--- src/rtl/pwm_pkg.sv ---
// Types and constants shared between the duty ramp and the PWM generator it feeds.
package pwm_pkg;

  localparam int DUTY_W = 16;

  typedef enum logic {
    IDLE = 1'b0,
    RAMP = 1'b1
  } ramp_state_e;

  function automatic logic [DUTY_W-1:0] clamp_duty(input logic [DUTY_W-1:0] value,
                                                   input logic [DUTY_W-1:0] limit);
    return (value > limit) ? limit : value;
  endfunction

endpackage

--- src/rtl/tick_divider.sv ---
// Free-running divider that fires one tick every TICK_DIV enabled clocks.
module tick_divider #(
  parameter int TICK_DIV = 1000
) (
  input  logic clk,
  input  logic reset,
  input  logic clear,
  input  logic enable,
  output logic tick
);

  localparam int CNT_W = (TICK_DIV > 1) ? $clog2(TICK_DIV) : 1;
  localparam logic [CNT_W-1:0] LAST = CNT_W'(TICK_DIV - 1);

  logic [CNT_W-1:0] count_q;
  logic [CNT_W-1:0] count_d;

  assign tick = enable && !clear && (count_q == LAST);

  always_comb begin
    count_d = count_q;
    if (clear) begin
      count_d = '0;
    end else if (enable) begin
      count_d = (count_q == LAST) ? '0 : count_q + 1'b1;
    end
  end

  always_ff @(posedge clk) begin
    if (reset) begin
      count_q <= '0;
    end else begin
      count_q <= count_d;
    end
  end

endmodule

--- src/rtl/pwm_duty_ramp.sv ---
// Slews the PWM duty toward an accepted target in STEP increments, one step per tick.
module pwm_duty_ramp
  import pwm_pkg::*;
#(
  parameter int PERIOD   = 100,
  parameter int STEP     = 1,
  parameter int TICK_DIV = 1000
) (
  input  logic              clk,
  input  logic              reset,
  input  logic [DUTY_W-1:0] target,
  input  logic              target_valid,
  output logic              target_ready,
  output logic [DUTY_W-1:0] duty,
  output logic              update,
  output logic              busy
);

  localparam logic [DUTY_W-1:0] PERIOD_V = DUTY_W'(PERIOD);
  localparam logic [DUTY_W-1:0] STEP_V   = DUTY_W'(STEP);

  ramp_state_e       state_q;
  logic [DUTY_W-1:0] duty_q;
  logic [DUTY_W-1:0] target_q;
  logic              update_q;

  logic              accept;
  logic              tick;
  logic [DUTY_W-1:0] target_clamped;
  logic [DUTY_W-1:0] distance;
  logic              going_up;

  assign accept         = target_valid && (state_q == IDLE);
  assign target_clamped = clamp_duty(target, PERIOD_V);

  // Compare first so the subtraction never wraps.
  assign going_up = (target_q >= duty_q);
  assign distance = going_up ? (target_q - duty_q) : (duty_q - target_q);

  tick_divider #(
    .TICK_DIV(TICK_DIV)
  ) u_tick_divider (
    .clk   (clk),
    .reset (reset),
    .clear (accept),
    .enable(state_q == RAMP),
    .tick  (tick)
  );

  always_ff @(posedge clk) begin
    if (reset) begin
      state_q  <= IDLE;
      duty_q   <= '0;
      target_q <= '0;
      update_q <= 1'b0;
    end else begin
      update_q <= 1'b0;
      case (state_q)
        IDLE: begin
          if (accept) begin
            target_q <= target_clamped;
            if (target_clamped != duty_q) begin
              state_q <= RAMP;
            end
          end
        end
        RAMP: begin
          if (tick) begin
            update_q <= 1'b1;
            // Final step lands exactly on the target so duty never overshoots.
            if (distance <= STEP_V) begin
              duty_q  <= target_q;
              state_q <= IDLE;
            end else if (going_up) begin
              duty_q <= duty_q + STEP_V;
            end else begin
              duty_q <= duty_q - STEP_V;
            end
          end
        end
        default: state_q <= IDLE;
      endcase
    end
  end

  assign target_ready = (state_q == IDLE);
  assign busy         = (state_q == RAMP);
  assign duty         = duty_q;
  assign update       = update_q;

endmodule

--- config.mk ---
export PLATFORM = asap7
export DESIGN_NAME = pwm_duty_ramp
export DESIGN_NICKNAME = d
export VERILOG_FILES = /design/src/rtl/pwm_pkg.sv /design/src/rtl/tick_divider.sv /design/src/rtl/pwm_duty_ramp.sv
export SDC_FILE = /design/constraint.sdc
export NUM_CORES = 1
export LEC_CHECK = 0
export ABC_AREA = 1
export BUFFER_PORTS_ARGS = -buffer_cell BUFx2_ASAP7_75t_R
export CAP_MARGIN = 10
export CORE_MARGIN = 2.5
export CORE_UTILIZATION = 30
export CORNER = BC
export DETAILED_ROUTE_END_ITERATION = 12
export SYNTH_ARGS = -nofsm -noshare
export SYNTH_HDL_FRONTEND = slang
export SYNTH_SLANG_ARGS = --single-unit
--- constraint.sdc ---
# times in ps, capacitances in fF
create_clock -name clk -period 410 [get_ports clk]
set_input_delay 41 -clock clk [delete_from_list [all_inputs] [get_ports clk]]
set_output_delay 41 -clock clk [all_outputs]
set_load 2 [all_outputs]
[Word level (Yosys, flattened, before mapping)]
Index checks and enable logic that the tools add are counted.
Storage, ports and cells
  bits in registers: 44
  input bits: 19
  output and inout bits: 19
  word-level logic and storage cells: 35
Operators by class
  add/sub/neg operators: 5
  order comparisons: 3
  eq/ne operators: 2
  mux-type cells: 11
  bitwise logic cells: 1
  reductions and logical operators: 8
Operators by type and width (count)
  16-bit two-way mux: 4
  16-bit subtractor: 2
  16-bit by 1-bit adder with 16-bit output, second input constant: 1
  16-bit >= comparator: 1
  16-bit by 7-bit > comparator with 1-bit output, second input constant: 1
  16-bit by 1-bit <= comparator with 1-bit output, second input constant: 1
  16-bit != test: 1
  16-bit by 1-bit subtractor with 16-bit output, second input constant: 1
  10-bit by 1-bit adder with 10-bit output, second input constant: 1
  10-bit equality test, second input constant: 1
  10-bit two-way mux: 1
  1-bit two-way mux: 5
  2-bit AND reduction: 2
  2-bit OR reduction: 2
  1-bit logical AND: 3
  1-bit one-hot mux with 2 select lines: 1
  1-bit logical NOT: 1
  1-bit NOT: 1

[Longest topological paths before layout]
Gate-level depths: netlist of the first run.
  depth after elaboration: 7
  mapped depth: 18
  gate-level depth less buffers: 17

[Hierarchy]
A second synthesis of the first run with hierarchy kept.
Second synthesis, totals
  cell total of the unflattened synthesis: 530
  area, all modules: 58.801 sq um
Modules (own cells, without submodules)
  pwm_duty_ramp: instances 1, cells each 460, area each 49.980 sq um, sequential area each 7.290 sq um
  tick_divider: instances 1, cells each 70, area each 8.821 sq um, sequential area each 2.916 sq um

[Worst setup path before layout of the first run]
OpenSTA, ideal clock, no wires.
  path kind: flip-flop to flip-flop
  from: register target_q[5]
  to: register duty_q[6], in the netlist duty[6]
  library setup time: 13.9 ps
  arrival: 343.0 ps
  required time: 396.1 ps
  setup slack: 53.2 ps
  stages on the path, launching flop included: 17
  path buffers: 2
  period minus slack after synthesis: 356.8 ps
  cell sequence: DFFHQNx1 > XNOR2x1 > NAND2x2 > NOR2x2 > INVx2 > OAI21x1 > NAND2x2 > BUFx6f > BUFx6f > FAx1 > OAI21x1 > AOI21x1 > OAI21x1 > XNOR2x2 > NOR2x1 > OAI21x1 > AOI21x1
Between the ends
  longest elaborated chain between the ends: 4
  elaborated cells on any way between the ends: 7
  those cells by class: 2 x add/sub; 2 x order compare; 3 x mux
RTL lines
  from (decl): line pwm_duty_ramp.sv:24  | logic [DUTY_W-1:0] target_q;
  from (signal assigned): line pwm_duty_ramp.sv:61  | target_q <= target_clamped;
  16-bit subtractor or 16-bit >= comparator (tied branches): line pwm_duty_ramp.sv:38, pwm_duty_ramp.sv:37
  16-bit two-way mux: line pwm_duty_ramp.sv:38  | assign distance = going_up ? (target_q - duty_q) : (duty_q - target_q);
  16-bit by 1-bit <= comparator with 1-bit output: line pwm_duty_ramp.sv:71  | if (distance <= STEP_V) begin
  16-bit two-way mux *: line pwm_duty_ramp.sv:71
  to (signal assigned): line pwm_duty_ramp.sv:72  | duty_q <= target_q;
  to (signal assigned): line pwm_duty_ramp.sv:75  | duty_q <= duty_q + STEP_V;
  to (signal assigned): line pwm_duty_ramp.sv:77  | duty_q <= duty_q - STEP_V;
  to (decl): line pwm_duty_ramp.sv:23  | logic [DUTY_W-1:0] duty_q;
Mark *: on every way between the ends. The rest lies on a longest branch, timed or not.
A chain may end at the register's enable or synchronous reset.

[Worst setup path after layout of the first run]
  from: register duty_q[8], in the netlist duty[8]
  to: register duty_q[14], in the netlist duty[14]
Between the ends
  longest elaborated chain between the ends: 4
  elaborated cells on any way between the ends: 9
  those cells by class: 4 x add/sub; 2 x order compare; 3 x mux
RTL lines (line)
  16-bit subtractor or 16-bit >= comparator (tied branches): pwm_duty_ramp.sv:38, pwm_duty_ramp.sv:37
  16-bit two-way mux: pwm_duty_ramp.sv:38
  16-bit by 1-bit <= comparator with 1-bit output: pwm_duty_ramp.sv:71
  16-bit two-way mux *: pwm_duty_ramp.sv:71
Marked as above.

==> results of run 1 <==
## flip-flops by register name, summed over array words and instances (netlist names)
signal and flops:
u_tick_divider.count_q 10, busy 1, update 1, duty 16, target_q 7
## power by group
group	total (W)	internal [W]	switching, W	leakage, nW
clock	0.0000824	0.0000349	0.0000475	0.522
sequential	0.000134	0.000130	0.00000339	5.75
combinational	0.000192	0.0000733	0.000119	39.5
total	0.000408	0.000238	0.000170	45.7
## through the flow
| step | setup slack, ps | hold slack [ps] |
|---|---|---|
| finish | 29.3 | 14.7 |
| global route | 11.1 | 13.3 |
| CTS | 29.7 | 13.8 |
| detailed placement | 33.3 | 44.7 |
| global placement | 38.9 | 44.5 |
| floorplan | 53.2 | 43.1 |
## worst paths after layout
| check | start | endpoint | slack, ps | cells after the start |
|---|---|---|---|---|
| max | duty[8] | duty[14] | 29 | 16 |
| min | target[0] | target_q[0] | 15 | 2 |
| max reg2reg | duty[8] | duty[14] | 29 | 16 |
| min reg2reg | u_tick_divider.count_q[7] | u_tick_divider.count_q[7] | 45 | 2 |
## final cells by class
type                       count  share of cell area [%]
clock buffer                   6                   0.851
clock inverter                 2                   0.213
inverter                      83                    5.68
multi-input combinational    428                    68.1
sequential                    35                    14.9
tap                          106                    4.51
timing repair buffer          51                    5.73
## per-layer routing
metal  GRT usage (%)  vias to the layer above
M2              10.1                     2573
M4             0.738                       47
M3              9.65                      149
M6                 0                        0
M7                 0                        -
M5              1.09                        0
M1                 -                     1932
## synthesized netlist by cell type, drive strengths merged, types with 4 or more instances
| cell type | instances |
|---|---|
| AND2 | 21 |
| AND3 | 20 |
| AO21 | 28 |
| AO32 | 4 |
| AOI21 | 77 |
| BUF | 29 |
| DFFHQN | 35 |
| INV | 83 |
| NAND2 | 75 |
| NAND3 | 13 |
| NOR2 | 62 |
| NOR3 | 5 |
| OA21 | 9 |
| OAI21 | 58 |
| OR2 | 4 |
| OR3 | 4 |
| OR5 | 4 |
| XNOR2 | 8 |
| XOR2 | 23 |
## cells by family after synthesis
family                     Yosys count  share of synthesized area (%)
AOI/OAI and AO/OA                  183                           32.6
xor gates and xnor gates            31                           7.92
adders and majority gates            1                          0.322
buffers and inverters              112                           10.2
DFF                                 35                           16.1
and+or+nand+nor                    213                           32.9
## critical path, stage by stage (launching register included)
cell	delay, ps
DFFHQNx1	53
NAND2x1	29
NOR2x1	19
NAND2x2	24
INVx2	32
NAND2x1	27
BUFx3	29
NOR2x1	17
OAI21x1	14
NAND2x1	8
NAND2x1	11
NOR2x1	10
NAND2x1	12
OAI21x1	34
INVx4	22
NAND3x1	10
AOI21x1	9
==> summary.md, run 1 <==
| Metric | Value |
|---|---|
| CTS tree | built |
| Root Buffer | BUFx4 |
| Die area | around 380 sq um |
| Area leader, netlist | DFFHQNx1 |
| Final core utilization | 33.1% |
| P_leak | 45.7 nW |
| CTS Hold Bufs | 0 |
| Area grow syn2layout | 8.15% |
| Final GP Congestion | ~0.55 |
| Worst-margin pin slew | 104 ps |
| Port buffer count | 37 |
| Top_reg_cell synth | DFFHQNx1 |
| DR iter-0 viols | 63 |
| Outcome | completed |
| Fmax | around 2600 MHz |
| Skew final | approximately 2.8 ps |
| # rows | between 50 and 60 |
| Worst path arrival time | around 400 ps |
| Finished Layout Cells | between 700 and 800 |
| Crit Path Category | register to register |
| Wl on M2 | around 570 um |
| Filler Cells Inserted | approximately 1,100 |
| Synth top area cells | DFFHQNx1 (16%), AOI21x1 (14%), OAI21x1 (11%), NAND2x1 (9.1%), NOR2x1 (8.4%) |
| Syn Inst Count | 575 |
| Power Dens Cells | 5960 nW/um^2 |
| DR WL M3 | 728 um |
| Initial core utilization | 30.6% |
| Cts repair resizes | 0 |
| Max-slew violation count | 0 |
| H-tree levels | 2 |
| Most frequent cells in the layout | AOI21x1 (77), INVx1 (71), NAND2x1 (66), NOR2x1 (61), OAI21x1 (58) |
| Commonest non-fill, non-tap cell in the layout | AOI21x1 |
| Crit share post-route | just over 90% |
| Vias in the first global route | about 4,500 |
| Placed cell areas | between 60 and 70 sq um |
| Drt pass-1 iters | 2 |
| Worst setup EP type | register |
| Routed vias/inst | between 6 and 7 |
| HPWL after DPL | about 1200 um |
| DRC Markers | 0 |
| Finished Cell Area | 68.5 sq um |
| Nets | roughly 620 |
| Synth warn | 1 |
| Routed wire per std cell | between 1.5 and 2 um |
| Net Count, Synth | 595 |
| Core Region | 207 sq um |
| N_diodes | 0 |
| Via count | roughly 4,700 |
| Global-route wire length before repair | between 2000 and 2500 um |
| CP Launch Type | register |
| M4 wire len | around 63 um |
| Synthesized area | between 60 and 70 sq um |
| Layout cell share with drive strength beyond 1 | a little under a quarter |
| Total Power | 0.000408 W |
| Setup tns final | 0 ps |
| CP required | about 440 ps |
| Post-route ant nets | 0 |
| Reg area | just over 10 sq um |
| Hold/Removal Path Class | primary input to register |
| Area of the multi-input gates | ~47 sq um |
| Clock slew at reported path FFs | around 18 ps |
| Die height | 19.5 um |
| Total gr overflow | 0 |
| Setup Fix Bufs, Post-CTS | 0 |
| Largest net degree at the start of global routing | 19 |
| Sequential area share after synthesis | approximately 16% |
| Final min period | ~380 ps |
| Area share of the largest cell type after synthesis | ~16% |
| Share of flip-flops with an asynchronous set or reset | 0% |
| Clock tree sinks | 35 |
| Final wirelength | ~1400 um |
| RSZ-0062 raised after global routing | no |
| Synth cell types | 35 |
| Final Hold Fails | 0 |
| Yosys reg bits | 35 |
| Max_cap viols | 0 |
| Slew HR | about two thirds |
| GR Util All Layers | 4.50% |
| Ports | 38 |
| Avg Cell Area, Syn | between 0.1 and 0.15 sq um |
| Maximum vdd drop | 1.77 mV |
| DR top layer | M5 |
| Die width | roughly 20 um |
| Final setup violation count | 0 |
| TritonCTS buffer count | 5 |
| CP Max Fanout | 12 |
| Worst skew pair latency | roughly 42 ps |
| CTS Buffer Depth | 2 |
| Dpl cells | 703 |
(Power assumes the default switching activity.)
==> run 2, diff against run 1 <==
CORE_UTILIZATION = 61   (was 30)
PLACE_DENSITY = 0.83   (was unset)
==> summary.md, run 2 (synthesis gave the netlist of run 1 again) <==
| Metric | Value |
|---|---|
| R2r setup slk | between 10 and 15 ps |
| CP Launch Type | register |
| Cts repair resizes | 0 |
| Setup tns final | 0 ps |
| Drt pass-1 iters | 2 |
| Worst setup EP type | register |
| Root Buffer | BUFx2 |
| Commonest non-fill, non-tap cell in the layout | AOI21x1 |
| Port buffer count | 37 |
| Final worst-path setup slack | between 10 and 15 ps |
| # rows | 36 |
| DRC Markers | 0 |
| Post-route ant nets | 0 |
| Ports | 38 |
| Clock tree sinks | 35 |
| Power Dens Cells | between 6000 and 7000 nW/um^2 |
| Vias in the first global route | 4,599 |
| Die width | between 15 and 20 um |
| Largest net degree at the start of global routing | 19 |
| Final GP Congestion | a little under 0.6 |
| Combinational fraction of design power | 44.3% |
| CTS tree | built |
| Die area | around 230 sq um |
| Nets | a little over 600 |
| Initial core utilization | between 60 and 70% |
| Final setup violation count | 0 |
| GR Util All Layers | between 7 and 8% |
| Setup Fix Bufs, Post-CTS | 0 |
| Routed vias/inst | 7.31 |
| Reg power frac | a little under a third |
| Crit share post-route | between 90% and 100% |
| CTS Buffer Depth | 2 |
| N_diodes | 0 |
| Setup crit start | duty[6] |
| Core Region | 98.2 sq um |
| Maximum vdd drop | 2.45 mV |
| Layout cell share with drive strength beyond 1 | between 20% and 30% |
| RSZ-0062 raised after global routing | no |
| Crit Path Category | register to register |
| Clock share of power | 25.0% |
| Global-route wire length before repair | roughly 2200 um |
| Final wirelength | between 1000 and 1500 um |
| TritonCTS buffer count | 5 |
| Max_cap viols | 0 |
| Die height | roughly 15 um |
| CP required | 439 ps |
| Hold/Removal Path Class | primary input to register |
| Dpl cells | about 670 |
| Worst skew pair latency | about 42 ps |
| Clock slew at reported path FFs | about 30 ps |
| Routed wire per std cell | 2.04 um |
| Final Hold Fails | 0 |
| Total gr overflow | 0 |
| Setup WS pre-CTS | about 28 ps |
| Via count | just under 5,000 |
| HPWL after DPL | between 1000 and 1500 um |
| P_leak | approximately 46 nW |
| Finished Cell Area | between 60 and 70 sq um |
| CP Max Fanout | 17 |
| Slew HR | between 60 and 70% |
| Placed cell areas | 66.4 sq um |
| Hold Startpoint | target[0] |
| Finished Layout Cells | 673 |
| Max reg flops | 16 |
| Worst path arrival time | between 400 and 500 ps |
| Max-slew violation count | 0 |
| H-tree levels | 2 |
| Most frequent cells in the layout | AOI21x1 (77), INVx1 (71), NAND2x1 (66), NOR2x1 (61), OAI21x1 (58) |
| Sw Ratio | between 40% and 50% |
| Worst r2r src | duty[6] |
| Internal | around 0.00026 W |
| Sw Pwr | 0.000174 W |
| Fmax | about 2500 MHz |
| Skew final | ~4.8 ps |
| Final min period | roughly 400 ps |
| Outcome | completed |
| Area grow syn2layout | 6.49% |
| CTS Hold Bufs | 0 |
| Fin Hold WS | between 10 and 15 ps |
| DR iter-0 viols | 84 |
| Worst-margin pin slew | 105 ps |
-- run 2: changes by cell type in the layout (fill, tap and decap cells not counted), sizes merged --
cell	before	now
BUF	57	54
INV	85	84
-- run 2: per-layer routing --
metal  track usage (%)  up-vias  wire (um)  share of wire (%)
M7                   0        -          0                  0
M3                16.1      277        730                 53
M2                15.1     2655        473                 34
M5                2.07        0         53                3.9
M6                   0        0          0                  0
M4                1.69       60        118                8.6
M1                   -     1925          -                  -
-- run 2: layout make-up --
class                   count  area [sq um]
well taps                  72          2.10
clock inverters             1         0.102
flip-flops and latches     35          10.2
repair buffers             47          3.57
fillers                   541          30.7
multi-input cells         428          46.7
inverters                  83          3.89
clock buffers               7         0.919
-- run 2: metrics by stage --
step	power, W	utilization, %
CTS	0.000433	68.7
detailed placement	0.000329	67.7
floorplan	0.000313	-
global route	0.000445	68.7
finish	0.000433	68.7
global placement	0.000327	67.7
-- run 2: path summary, 6_finish.rpt --
| check | cells after the start | endpoint |
|---|---|---|
| worst max register to register | 14 | duty[10] |
| worst min-delay path | 2 | target_q[0] |
| worst max-delay path | 14 | duty[10] |
| worst min register to register | 2 | u_tick_divider.count_q[7] |
-- run 2: power groups by stage --
stage	Sequential (W)	Combinational (W)	Clock [W]
global placement	0.000138	0.000189	0
detailed placement	0.000138	0.000191	0
global route	0.000133	0.000200	0.000112
CTS	0.000133	0.000192	0.000108
finish	0.000133	0.000192	0.000108
floorplan	0.000137	0.000176	0
-- run 2: worst max-delay path: stages, from the launching register on --
cell and delay, ps:
DFFHQNx1 72, XNOR2x1 40, NAND2x2 22, NOR3x1 24, NAND2x2 30, NAND2x2 35
NAND2x1 26, AOI21x1 11, OAI21x1 12, NOR2x1 10, NAND2x1 11, OAI21x1 33
INVx4 22, NAND3x1 11, AOI21x1 11
